`config.mk`:
```
export PLATFORM = asap7
export DESIGN_NAME = pic_gpio_port
export DESIGN_NICKNAME = d
export VERILOG_FILES = /design/src/rtl/pic_io_pkg.sv /design/src/rtl/pic_gpio_debounce.sv /design/src/rtl/pic_gpio_port.sv
export SDC_FILE = /design/constraint.sdc
export NUM_CORES = 1
export LEC_CHECK = 0
export ABC_AREA = 1
export BUFFER_PORTS_ARGS = -buffer_cell BUFx2_ASAP7_75t_R
export CORE_ASPECT_RATIO = 1.2
export CORE_MARGIN = 3
export CORE_UTILIZATION = 63
export CORNER = WC
export DETAILED_ROUTE_END_ITERATION = 10
export GPL_ROUTABILITY_DRIVEN = 0
export PLACE_DENSITY_LB_ADDON = 0.2
export SYNTH_ARGS = -nofsm -noshare
export SYNTH_HDL_FRONTEND = slang
export SYNTH_SLANG_ARGS = --single-unit
```
`constraint.sdc`:
```
# times in ps, capacitances in fF
create_clock -name clk -period 497 [get_ports clk]
set_input_delay 24.85 -clock clk [delete_from_list [all_inputs] [get_ports clk]]
set_output_delay 24.85 -clock clk [all_outputs]
set_load 10 [all_outputs]
```
`src/rtl/pic_io_pkg.sv`:
```
// Shared constants and types for the PIC-style GPIO port.
package pic_io_pkg;

    // Register select encoding seen on reg_sel.
    localparam logic REG_PORT = 1'b0;
    localparam logic REG_TRIS = 1'b1;

    // A TRIS bit of 1 makes the pin an input. Replicate it to WIDTH for the reset value.
    localparam logic TRIS_IN = 1'b1;

    // 10 ms of stable input at 50 MHz.
    localparam int DEB_50MHZ_10MS = 500000;

    // One register access as presented by the core in a single cycle.
    typedef struct packed {
        logic sel;
        logic wr;
        logic rd;
    } reg_req_t;

    // Debounce counter width. It holds values up to DEBOUNCE_CYCLES and is never narrower than 1 bit.
    function automatic int deb_cnt_w(input int cycles);
        return (cycles < 1) ? 1 : $clog2(cycles + 1);
    endfunction

endpackage

```
`src/rtl/pic_gpio_debounce.sv`:
```
// Single-pin input path: SYNC_STAGES-deep synchroniser followed by a
// stable-count debouncer. DEBOUNCE_CYCLES = 0 passes the synchronised value
// straight through.
module pic_gpio_debounce
    import pic_io_pkg::*;
#(
    parameter int SYNC_STAGES     = 2,
    parameter int DEBOUNCE_CYCLES = DEB_50MHZ_10MS
) (
    input  logic clk,
    input  logic rst_n,
    input  logic pin,
    output logic deb
);

    logic [SYNC_STAGES-1:0] sync_q;
    logic                   sync;

    // Shift the raw asynchronous pin through the synchroniser chain.
    always_ff @(posedge clk or negedge rst_n) begin
        if (!rst_n) sync_q <= '0;
        else        sync_q <= {sync_q[SYNC_STAGES-2:0], pin};
    end

    assign sync = sync_q[SYNC_STAGES-1];

    generate
        if (DEBOUNCE_CYCLES == 0) begin : g_bypass
            assign deb = sync;
        end else begin : g_count
            localparam int            CW       = deb_cnt_w(DEBOUNCE_CYCLES);
            localparam logic [CW-1:0] CNT_LAST = CW'(DEBOUNCE_CYCLES - 1);
            localparam logic [CW-1:0] CNT_MAX  = '1;

            logic [CW-1:0] cnt;
            logic          deb_q;

            // Count consecutive cycles where sync differs from deb. After enough of them, accept the new level.
            always_ff @(posedge clk or negedge rst_n) begin
                if (!rst_n) begin
                    cnt   <= '0;
                    deb_q <= 1'b0;
                end else if (sync == deb_q) begin
                    cnt <= '0;
                end else if (cnt >= CNT_LAST) begin
                    deb_q <= sync;
                    cnt   <= '0;
                end else if (cnt != CNT_MAX) begin
                    cnt <= cnt + 1'b1;
                end
            end

            assign deb = deb_q;
        end
    endgenerate

endmodule

```
`src/rtl/pic_gpio_port.sv`:
```
// Parametrised PIC-style I/O port: PORT/TRIS registers, per-pin
// synchronise+debounce lanes, and a sticky masked interrupt-on-change flag.
module pic_gpio_port
    import pic_io_pkg::*;
#(
    parameter int               WIDTH           = 8,
    parameter int               SYNC_STAGES     = 2,
    parameter int               DEBOUNCE_CYCLES = DEB_50MHZ_10MS,
    parameter logic [WIDTH-1:0] IOC_MASK        = WIDTH'(8'hF0)
) (
    input  logic             clk,
    input  logic             rst_n,
    input  logic             reg_sel,
    input  logic             wr_en,
    input  logic             rd_en,
    input  logic [WIDTH-1:0] wdata,
    output logic [WIDTH-1:0] rdata,
    input  logic             ioc_enable,
    input  logic             ioc_clear,
    output logic             ioc_flag,
    input  logic [WIDTH-1:0] pin_in,
    output logic [WIDTH-1:0] pin_out,
    output logic [WIDTH-1:0] pin_oe
);

    localparam logic [WIDTH-1:0] TRIS_RESET = {WIDTH{TRIS_IN}};

    reg_req_t         req;
    logic [WIDTH-1:0] port_latch;
    logic [WIDTH-1:0] tris;
    logic [WIDTH-1:0] deb;
    logic [WIDTH-1:0] ioc_ref;
    logic [WIDTH-1:0] port_view;
    logic [WIDTH-1:0] mismatch;

    assign req = '{sel: reg_sel, wr: wr_en, rd: rd_en};

    // One synchroniser/debounce lane per pin.
    genvar g;
    generate
        for (g = 0; g < WIDTH; g++) begin : g_lane
            pic_gpio_debounce #(
                .SYNC_STAGES     (SYNC_STAGES),
                .DEBOUNCE_CYCLES (DEBOUNCE_CYCLES)
            ) u_lane (
                .clk   (clk),
                .rst_n (rst_n),
                .pin   (pin_in[g]),
                .deb   (deb[g])
            );
        end
    endgenerate

    // Input bits show the debounced pin. Output bits show the latch. Only masked input bits can raise IOC.
    assign port_view = (tris & deb) | (~tris & port_latch);
    assign mismatch  = (deb ^ ioc_ref) & IOC_MASK & tris;

    // Register writes. The latch still updates on input bits so the value is ready when TRIS turns the bit into an output.
    always_ff @(posedge clk or negedge rst_n) begin
        if (!rst_n) begin
            port_latch <= '0;
            tris       <= TRIS_RESET;
        end else if (req.wr) begin
            if (req.sel == REG_TRIS) tris       <= wdata;
            else                     port_latch <= wdata;
        end
    end

    // Registered reads return pre-write values. A PORT read also snapshots deb as the new IOC reference.
    always_ff @(posedge clk or negedge rst_n) begin
        if (!rst_n) begin
            rdata   <= '0;
            ioc_ref <= '0;
        end else if (req.rd) begin
            if (req.sel == REG_TRIS) begin
                rdata <= tris;
            end else begin
                rdata   <= port_view;
                ioc_ref <= deb;
            end
        end
    end

    // Sticky change flag. A new set in the same cycle as a clear wins so that no event is lost.
    always_ff @(posedge clk or negedge rst_n) begin
        if (!rst_n)                         ioc_flag <= 1'b0;
        else if (ioc_enable && |mismatch)   ioc_flag <= 1'b1;
        else if (ioc_clear)                 ioc_flag <= 1'b0;
    end

    assign pin_out = port_latch;
    assign pin_oe  = ~tris;

endmodule

```
==> results of run 1 <==
-- cell usage after synthesis, types with 8 or more instances --
| cell type | number | area share (%) |
|---|---|---|
| NAND3x1 | 42 | 3.9 |
| NOR3x1 | 12 | 1.1 |
| AND3x1 | 54 | 2.7 |
| INVx1 | 162 | 4.1 |
| XOR2x2 | 80 | 7.3 |
| NOR2x1 | 255 | 13 |
| AO21x1 | 40 | 2.0 |
| AOI21x1 | 37 | 2.5 |
| AND4x1 | 8 | 0.47 |
| OA21x2 | 11 | 0.64 |
| DFFASRHQNx1 | 205 | 44 |
| OAI22x1 | 8 | 0.67 |
| NAND2x1 | 146 | 7.3 |
| XNOR2x2 | 30 | 2.8 |
| OAI21x1 | 42 | 2.8 |
| AND2x2 | 18 | 0.90 |
-- critical path, stage by stage (launching register included) --
cell,delay [ps]
DFFASRHQNx1,109
NOR2x2,36
NAND2x2,35
INVx3,16
NAND2x1,24
NAND2x1,20
AOI21x1,44
NAND2x2,77
AOI21x1,34
-- logic make-up (layout without fill, tap and decap cells) --
kind of cell              Yosys count  after routing
and+or+nand+nor                   564            564
buffers and inverters             182            359
xor gates and xnor gates          110            110
AOI/OAI and AO/OA                 140            140
other                               1            205
DFF                               205            205
-- flip-flops by register name, indices dropped and copies added, names as in the netlist --
name	count
rdata	8
pin_out	8
ioc_ref	4
g_lane.u_lane.g_count.cnt	152
g_lane.u_lane.deb	8
g_lane.u_lane.sync_q	16
ioc_flag	1
tris	8
-- power groups by stage --
stage               clock, mW  sequential (mW)  combinational, mW
floorplan                   0            0.271             0.0737
global placement            0            0.265              0.103
detailed placement          0            0.265              0.103
CTS                     0.308            0.259              0.116
global route            0.321            0.260              0.122
finish                  0.304            0.260              0.116
-- repair_timing --
item / in CTS / in global routing
hold buffers: 97 / 1
hold endpoints to repair: 110 / 5
setup buffers: 0 / 0
-- stage by stage --
stage,setup slack (ps),total power [mW],hold slack (ps),instances,cell area (um^2)
2_1_floorplan,74.0,0.344,-18.0,1406,184
3_3_place_gp,67.9,0.367,31.7,1577,190
3_5_place_dp,60.8,0.368,31.9,1577,190
4_1_cts,59.0,0.684,0.940,1714,203
5_1_grt,34.2,0.703,5.45,1715,203
6_report,56.3,0.680,13.2,1715,203
-- metal layers --
metal,vias to the layer above,global-route usage (%),share of wire (%)
M7,-,0,0
M6,0,0,0
M5,0,1.14,2.2
M4,55,1.39,9.5
M3,458,14.5,52
M2,6026,15.2,36
M1,4263,-,-
-- worst max-delay path by stage --
stage | startpoint | endpoint | slack [ps] | depth (start not counted)
after floorplan | g_lane[0].u_lane.g_count.cnt[14] | g_lane[0].u_lane.g_count.cnt[15] | 74 | 8
after global placement | g_lane[0].u_lane.g_count.cnt[14] | g_lane[0].u_lane.g_count.cnt[18] | 68 | 7
after detailed placement | g_lane[0].u_lane.g_count.cnt[14] | g_lane[0].u_lane.g_count.cnt[18] | 61 | 7
after CTS | g_lane[7].u_lane.g_count.cnt[0] | g_lane[7].u_lane.g_count.cnt[13] | 59 | 6
after global routing | g_lane[6].u_lane.g_count.cnt[0] | g_lane[6].u_lane.g_count.cnt[17] | 34 | 8
final | g_lane[6].u_lane.g_count.cnt[0] | g_lane[6].u_lane.g_count.cnt[17] | 56 | 8
-- cell type report --
cell class,count,share of cell area [%]
Multi-Input combinational cell,814,43.2
Sequential cell,205,38.3
Timing Repair Buffer,152,5.59
Tie cell,205,4.41
Inverter,167,3.64
Clock buffer,39,2.95
Tap cell,132,1.90
Clock inverter,1,0.0359
==> impl_metrics.env, run 1 <==
export IMPL_clkPwrFrac_pct=44.8
export IMPL_p_sw_share_pct=31.3
export IMPL_hold_viol=0
export IMPL_required_ps=600
export IMPL_synth_area_per_cell_um2=0.145
export IMPL_max_slew_margin_rel_pct=29.7
export IMPL_synth_comb_area_leader="simple AND/OR/NAND/NOR gates"
export IMPL_cts_reportedPaths_clkPinSlew_ps=24
export IMPL_cts_tree="built"
export IMPL_synthAdderAreaFrac_pct=0
export IMPL_first_iter_violations=190
export IMPL_portBuffers=47
export IMPL_status="finished clean"
export IMPL_wl_mm=2.85
export IMPL_antenna_cells=0
export IMPL_clk_path_buf_depth=3
export IMPL_power_switching_uw=212
export IMPL_finalCoreUtilization_pct=75.1
export IMPL_gr_total_overflow=0
export IMPL_worstHoldStart="wr_en"
export IMPL_wl_m4_um=271
export IMPL_htreeDepth=1
export IMPL_wl_per_cell_um=1.66
export IMPL_synth_xor_area_share_pct=10.1
export IMPL_vias=10800
export IMPL_grt_max_degree=78
export IMPL_ioPinCount=48
export IMPL_critPathLaunchType="flip-flop"
export IMPL_clock_skew_ps=10.5
export IMPL_synthSimpleGateAreaFrac_pct=31.4
export IMPL_fin_nets=1593
export IMPL_final_max_slew_viol_count=0
export IMPL_reg2reg_slack_ps=56
export IMPL_cts_sinks=205
export IMPL_synth_cell_types=30
export IMPL_drive_above_1_share_pct=22.2
export IMPL_fillers=1407
export IMPL_power_density_nw_per_um2=3350
export IMPL_die_area_um2=514
export IMPL_reg2reg_depth=8
export IMPL_synth_area_um2=175
export IMPL_comb_power_share_pct=17.1
export IMPL_fp_row_count=66
export IMPL_setup_viol=0
export IMPL_die_h_um=24.2
export IMPL_cts_inserted_buffers=25
export IMPL_firstDrtPassIters=3
export IMPL_synth_ff_type="DFFASRHQNx1"
export IMPL_seqCellArea_um2=77.7
export IMPL_worstSetupPathType="reg2reg"
export IMPL_dp_final_hpwl_mm=2.00
export IMPL_worstMarginPinSlew_ps=225
export IMPL_hold_path_depth=5
export IMPL_whs_endpoint="pin_out[0]"
export IMPL_leakage_nw=1920
export IMPL_syn_inst=1202
export IMPL_ys_async_sr_fraction_pct=100
export IMPL_peakVddDrop_uv=2320
export IMPL_die_w_um=21.2
export IMPL_mostFrequentLayoutCells="NOR2x1 (255), DFFASRHQNx1 (205), TIEHIx1 (205), INVx1 (162), BUFx2 (154)"
export IMPL_yosysSeqAreaShare_pct=44.5
export IMPL_drt_m2_wl_mm=1.03
export IMPL_internal_power_uw=465
export IMPL_avgViaCountPerCell=6.30
export IMPL_fmax_ghz=2.27
export IMPL_endpoint_kind="flip-flop"
export IMPL_drc=0
export IMPL_cp_arrival_ps=543
export IMPL_min_path_type="in2reg"
export IMPL_period_minus_slack_ps=441
export IMPL_core_um2=270
export IMPL_clockRootBuffer="BUFx4"
export IMPL_drv_cap=0
export IMPL_start_util_pct=64.6
export IMPL_multi_input_area_um2=87.8
export IMPL_grt_usage_pct=6.70
export IMPL_worstReg2RegEnd="g_lane[6].u_lane.g_count.cnt[17]"
export IMPL_post_route_period_util_pct=88.7
export IMPL_seqPwrFrac_pct=38.2
export IMPL_ant_nets=0
export IMPL_rr_startpoint="g_lane[6].u_lane.g_count.cnt[0]"
export IMPL_synth_compound_area_share_pct=8.74
export IMPL_insertion_delay_ps=140
export IMPL_cp_max_fo=18
export IMPL_area_growth_pct=16.2
export IMPL_fin_setup_tns_ps=0
export IMPL_yosys_warnings=1
export IMPL_ys_ff_latch=205
export IMPL_final_common_cell="NOR2x1"
export IMPL_routed_wl_m3_mm=1.49
export IMPL_rsz0062_at_grt="no"
export IMPL_grt_pass1_vias=10300
export IMPL_grt_pass1_wl_mm=4.80
(Power assumes the default switching activity.)
==> run 2, diff against run 1 <==
--- a/config.mk
+++ b/config.mk
@@ -7,7 +7,6 @@
 export LEC_CHECK = 0
 export ABC_AREA = 1
 export BUFFER_PORTS_ARGS = -buffer_cell BUFx2_ASAP7_75t_R
-export CORE_ASPECT_RATIO = 1.2
 export CORE_MARGIN = 3
 export CORE_UTILIZATION = 63
 export CORNER = WC
==> constraint.sdc (replaced) <==
# times in ps, capacitances in fF
create_clock -name clk -period 497 [get_ports clk]
set_input_delay 24.85 -clock clk [delete_from_list [all_inputs] [get_ports clk]]
set_output_delay 24.85 -clock clk [all_outputs]
set_load 0.5 [all_outputs]
==> run 2 against run 1 <==
Total power grew 4.6%; wire length rose by 3.7%; final cell count is 0.35% lower; register-to-register slack lost 2 ps; global-route usage is 0.26 points higher; sequential share of layout area is 0.20 points lower; count of clock-buffer cells in the layout rose by 6; via count up 1.7%; hold slack worse by 4.8 ps; non-clock buffer count fell by 1; largest power group unchanged; highest routed layer unchanged.
==> impl_metrics.env, run 2 (synthesis results as in run 1) <==
export IMPL_cts_sinks=205
export IMPL_largest_registers="g_lane.u_lane.g_count.cnt x152, g_lane.u_lane.sync_q x16"
export IMPL_start_util_pct=65.1
export IMPL_power_uw=711
export IMPL_peakVddDrop_uv=3920
export IMPL_cp_arrival_ps=543
export IMPL_die_w_um=22.7
export IMPL_insertion_delay_ps=142
export IMPL_routed_wl_m3_mm=1.55
export IMPL_fin_setup_tns_ps=0
export IMPL_die_h_um=22.7
export IMPL_clk_path_buf_depth=3
export IMPL_final_cells=1709
export IMPL_drc=0
export IMPL_portBuffers=47
export IMPL_clockRootBuffer="BUFx4"
export IMPL_area_growth_pct=16.9
export IMPL_wl_per_cell_um=1.73
export IMPL_ant_nets=0
export IMPL_grt_usage_pct=6.96
export IMPL_drt_m2_wl_mm=1.06
export IMPL_endpoint_kind="flip-flop"
export IMPL_core_um2=269
export IMPL_grt_pass1_vias=10400
export IMPL_die_area_um2=513
export IMPL_largest_register_ffs=152
export IMPL_hold_buffers=93
export IMPL_dp_cells=1568
export IMPL_leakage_nw=1950
export IMPL_drv_cap=0
export IMPL_vias=11000
export IMPL_fmax_ghz=2.26
export IMPL_final_common_cell="NOR2x1"
export IMPL_hold_viol=0
export IMPL_rsz0062_at_grt="no"
export IMPL_status="finished clean"
export IMPL_stdcell_area_um2=204
export IMPL_period_minus_slack_ps=443
export IMPL_cp_max_fo=18
export IMPL_worstMarginPinSlew_ps=179
export IMPL_grt_max_degree=66
export IMPL_cts_inserted_buffers=26
export IMPL_grt_pass1_wl_mm=4.85
export IMPL_min_path_type="in2async"
export IMPL_post_route_period_util_pct=89.2
export IMPL_critPathLaunchType="flip-flop"
export IMPL_drive_above_1_share_pct=22.5
export IMPL_largest_register="g_lane.u_lane.g_count.cnt"
export IMPL_cts_tree="built"
export IMPL_final_max_slew_viol_count=0
export IMPL_reg2reg_slack_ps=54
export IMPL_fp_row_count=60
export IMPL_fin_nets=1593
export IMPL_fillers=1369
export IMPL_required_ps=597
export IMPL_worstSetupPathType="reg2reg"
export IMPL_gr_total_overflow=0
export IMPL_clock_skew_ps=10.9
export IMPL_cts_setup_buffers=0
export IMPL_cts_reportedPaths_clkPinSlew_ps=24
export IMPL_htreeDepth=1
export IMPL_max_slew_margin_rel_pct=43.9
export IMPL_setup_viol=0
export IMPL_first_iter_violations=215
export IMPL_ioPinCount=48
export IMPL_firstDrtPassIters=3
export IMPL_antenna_cells=0
export IMPL_avgViaCountPerCell=6.43
export IMPL_place_area_um2=190
export IMPL_wl_mm=2.96
export IMPL_reg2reg_depth=8
export IMPL_mostFrequentLayoutCells="NOR2x1 (255), DFFASRHQNx1 (205), TIEHIx1 (205), INVx1 (162), BUFx2 (152)"
export IMPL_power_density_nw_per_um2=3480
export IMPL_dp_final_hpwl_mm=2.08
export IMPL_wl_m4_um=270
==> run 2: changes by cell type in the layout (fill, tap and decap cells not counted) <==
cell and change:
BUFx10 +8, BUFx2 -2, BUFx5 -1, INVx3 +1
==> run 2: worst max-delay path, cell delays in order (launching register included) <==
cell and delay (ps):
DFFASRHQNx1 109, NOR2x2 37, NAND2x2 35, INVx3 16
NAND2x1 24, NAND2x1 20, AOI21x1 44, NAND2x2 77
AOI21x1 34
==> run 2: layout make-up <==
cell class	instances	area [um^2]	share of cell area, %
multi-input cells	814	87.8	43.0
flip-flops and latches	205	77.7	38.1
repair buffers	151	11.2	5.50
tie cells	205	8.97	4.39
clock buffers	45	7.48	3.66
inverters	167	7.39	3.62
well taps	120	3.50	1.71
clock inverters	2	0.146	0.0714
==> run 2: metrics by stage <==
| stage | hold WS [ps] | worst slack [ps] | utilization, % |
|---|---|---|---|
| finish | 8.46 | 53.8 | 76.0 |
| global route | 3.65 | 33.3 | 76.0 |
| CTS | 0.614 | 52.1 | 76.0 |
| detailed placement | 31.8 | 58.8 | 70.6 |
| global placement | 31.7 | 65.9 | 70.6 |
| floorplan | -18.0 | 74.0 | - |
==> run 2: final timing paths <==
path / start / endpoint
max in group asynchronous: rst_n / tris[5]
min in group clk: wdata[3] / pin_out[3]
max: g_lane[6].u_lane.g_count.cnt[0] / g_lane[6].u_lane.g_count.cnt[17]
min: rst_n / g_lane[7].u_lane.g_count.cnt[3]
max reg2reg: g_lane[6].u_lane.g_count.cnt[0] / g_lane[6].u_lane.g_count.cnt[17]
min reg2reg: g_lane[0].u_lane.sync_q[0] / g_lane[0].u_lane.sync_q[1]
==> run 2: report_power, final <==
group | switching (mW) | leakage (nW) | total, mW | internal, mW
logic | 0.0496 | 1410 | 0.0887 | 0.0377
registers | 0.00973 | 400 | 0.260 | 0.250
clock network | 0.136 | 144 | 0.363 | 0.227
==> run 2: routing by layer <==
layer  global-route usage (%)  share of wire (%)  up-vias
M7                          0                  0        -
M6                          0                  0        0
M5                       1.23                2.6        0
M4                       1.51                9.1       58
M3                       15.3                 52      533
M2                       15.5                 36     6130
M1                          -                  -     4269
==> run 3, diff against run 2 <==
--- a/config.mk
+++ b/config.mk
@@ -11,7 +11,6 @@
 export CORE_UTILIZATION = 63
 export CORNER = WC
 export DETAILED_ROUTE_END_ITERATION = 10
-export GPL_ROUTABILITY_DRIVEN = 0
 export PLACE_DENSITY_LB_ADDON = 0.2
 export SYNTH_ARGS = -nofsm -noshare
 export SYNTH_HDL_FRONTEND = slang
==> constraint.sdc (replaced) <==
# times in ps, capacitances in fF
create_clock -name clk -period 480 [get_ports clk]
set_input_delay 24 -clock clk [delete_from_list [all_inputs] [get_ports clk]]
set_output_delay 24 -clock clk [all_outputs]
set_load 0.5 [all_outputs]
==> run 3 against run 2 <==
Flip-flop and latch count unchanged; clock skew down 0.22 ps; highest routed layer unchanged; critical endpoint unchanged; non-clock buffer count grew 12; fmax grew 1.1%; first-iteration DRC count decreased by 19%.
==> impl_metrics.env, run 3 (synthesis results as in run 1) <==
export IMPL_status="finished clean"
export IMPL_dp_final_hpwl_mm=2.07
export IMPL_core_um2=269
export IMPL_power_uw=718
export IMPL_die_w_um=22.7
export IMPL_largest_register="g_lane.u_lane.g_count.cnt"
export IMPL_htreeDepth=1
export IMPL_clockRootBuffer="BUFx4"
export IMPL_post_route_period_util_pct=91.3
export IMPL_required_ps=580
export IMPL_routed_top_layer="M5"
export IMPL_drive_above_1_share_pct=23.0
export IMPL_gr_total_overflow=0
export IMPL_grt_pass1_wl_mm=4.91
export IMPL_worstSetupPathType="reg2reg"
export IMPL_rsz0062_at_grt="no"
export IMPL_final_cells=1720
export IMPL_final_common_cell="NOR2x1"
export IMPL_wl_per_cell_um=1.72
export IMPL_portBuffers=47
export IMPL_hold_buffers=98
export IMPL_largest_register_ffs=152
export IMPL_antenna_cells=0
export IMPL_reg2reg_depth=8
export IMPL_grt_max_degree=80
export IMPL_cts_sinks=205
export IMPL_clock_skew_ps=10.7
export IMPL_vias=11000
export IMPL_peakVddDrop_uv=3650
export IMPL_cts_reportedPaths_clkPinSlew_ps=23
export IMPL_setup_viol=0
export IMPL_mostFrequentLayoutCells="NOR2x1 (255), DFFASRHQNx1 (205), TIEHIx1 (205), BUFx2 (167), INVx1 (162)"
export IMPL_grt_usage_pct=7.03
export IMPL_period_minus_slack_ps=438
export IMPL_cts_tree="built"
export IMPL_ioPinCount=48
export IMPL_max_slew_margin_rel_pct=42.9
export IMPL_wl_mm=2.96
export IMPL_routed_wl_m3_mm=1.55
export IMPL_hold_path_depth=4
export IMPL_firstDrtPassIters=3
export IMPL_insertion_delay_ps=142
export IMPL_critPathLaunchType="flip-flop"
export IMPL_place_area_um2=190
export IMPL_stdcell_area_um2=205
export IMPL_cp_arrival_ps=538
export IMPL_leakage_nw=1960
export IMPL_cts_setup_buffers=0
export IMPL_place_congestion=0.521
export IMPL_area_growth_pct=17.1
export IMPL_max_stage_delay_ps=108
export IMPL_worstMarginPinSlew_ps=183
export IMPL_fin_nets=1605
export IMPL_min_path_type="in2reg"
export IMPL_hold_viol=0
export IMPL_clk_path_buf_depth=3
export IMPL_drv_cap=0
export IMPL_cp_max_fo=18
export IMPL_dp_cells=1576
export IMPL_die_area_um2=513
export IMPL_ant_nets=0
export IMPL_drc=0
export IMPL_fp_row_count=60
export IMPL_avgViaCountPerCell=6.37
export IMPL_largest_registers="g_lane.u_lane.g_count.cnt x152, g_lane.u_lane.sync_q x16"
export IMPL_fin_setup_tns_ps=0
export IMPL_first_iter_violations=175
export IMPL_die_h_um=22.7
export IMPL_crit_chain="NOR2x2, NAND2x2, INVx3, NAND2x1, NAND2x1, AOI21x1, NAND2x2, AOI21x1"
export IMPL_cts_inserted_buffers=26
export IMPL_fillers=1351
export IMPL_power_density_nw_per_um2=3510
export IMPL_final_max_slew_viol_count=0
export IMPL_endpoint_kind="flip-flop"
export IMPL_wl_m4_um=267
export IMPL_fin_hold_ws_ps=7.95
export IMPL_grt_pass1_vias=10400
export IMPL_start_util_pct=65.1
export IMPL_fmax_ghz=2.28
export IMPL_crit_path_top_delay_cell="DFFASRHQNx1"
export IMPL_drt_m2_wl_mm=1.06
run 3: cell types whose count changed in the layout (fill, tap and decap cells not counted):
cell,before,now
BUFx10,8,4
BUFx2,152,167
BUFx8,32,33
INVx3,3,2
run 3: cell type report:
class | count | area [um^2] | share of cell area [%]
Tap cell | 120 | 3.50 | 1.71
Multi-Input combinational cell | 814 | 87.8 | 42.9
Sequential cell | 205 | 77.7 | 38.0
Inverter | 167 | 7.39 | 3.61
Tie cell | 205 | 8.97 | 4.38
Clock inverter | 1 | 0.0729 | 0.0356
Timing Repair Buffer | 163 | 12.1 | 5.92
Clock buffer | 45 | 7.06 | 3.45
run 3: metrics by stage:
stage                     util, %  worst slack (ps)
after floorplan                 -              57.0
after global routing         76.2              23.3
after global placement       70.8              54.4
after detailed placement     70.8              49.9
final                        76.2              41.7
after CTS                    76.2              41.4
run 3: worst max-delay path: cells and delay by family, from the launching register on:
| kind | cells | cell delay, ps |
|---|---|---|
| compound gates | 2 | 77 |
| buf+inv | 1 | 16 |
| flops | 1 | 108 |
| simple gates | 5 | 190 |
run 3: worst paths after layout:
path,from,to,slack (ps)
setup / recovery,g_lane[6].u_lane.g_count.cnt[0],g_lane[6].u_lane.g_count.cnt[17],42
hold / removal,wr_en,pin_out[2],8
setup reg to reg,g_lane[6].u_lane.g_count.cnt[0],g_lane[6].u_lane.g_count.cnt[17],42
hold reg to reg,g_lane[5].u_lane.sync_q[0],g_lane[5].u_lane.sync_q[1],63
max in group asynchronous,rst_n,tris[4],326
min in group asynchronous,rst_n,g_lane[0].u_lane.g_count.cnt[17],24
run 3: layer usage:
| layer | GRT usage (%) | vias to the layer above |
|---|---|---|
| M7 | 0 | - |
| M6 | 0 | 0 |
| M5 | 1.41 | 0 |
| M4 | 1.58 | 69 |
| M3 | 15.3 | 503 |
| M2 | 15.7 | 6086 |
| M1 | - | 4292 |
run 3: power by group:
part / switching, mW / leakage [nW] / internal (mW)
sequential: 0.0100 / 400 / 0.258
combinational: 0.0516 / 1430 / 0.0394
clock: 0.139 / 132 / 0.217
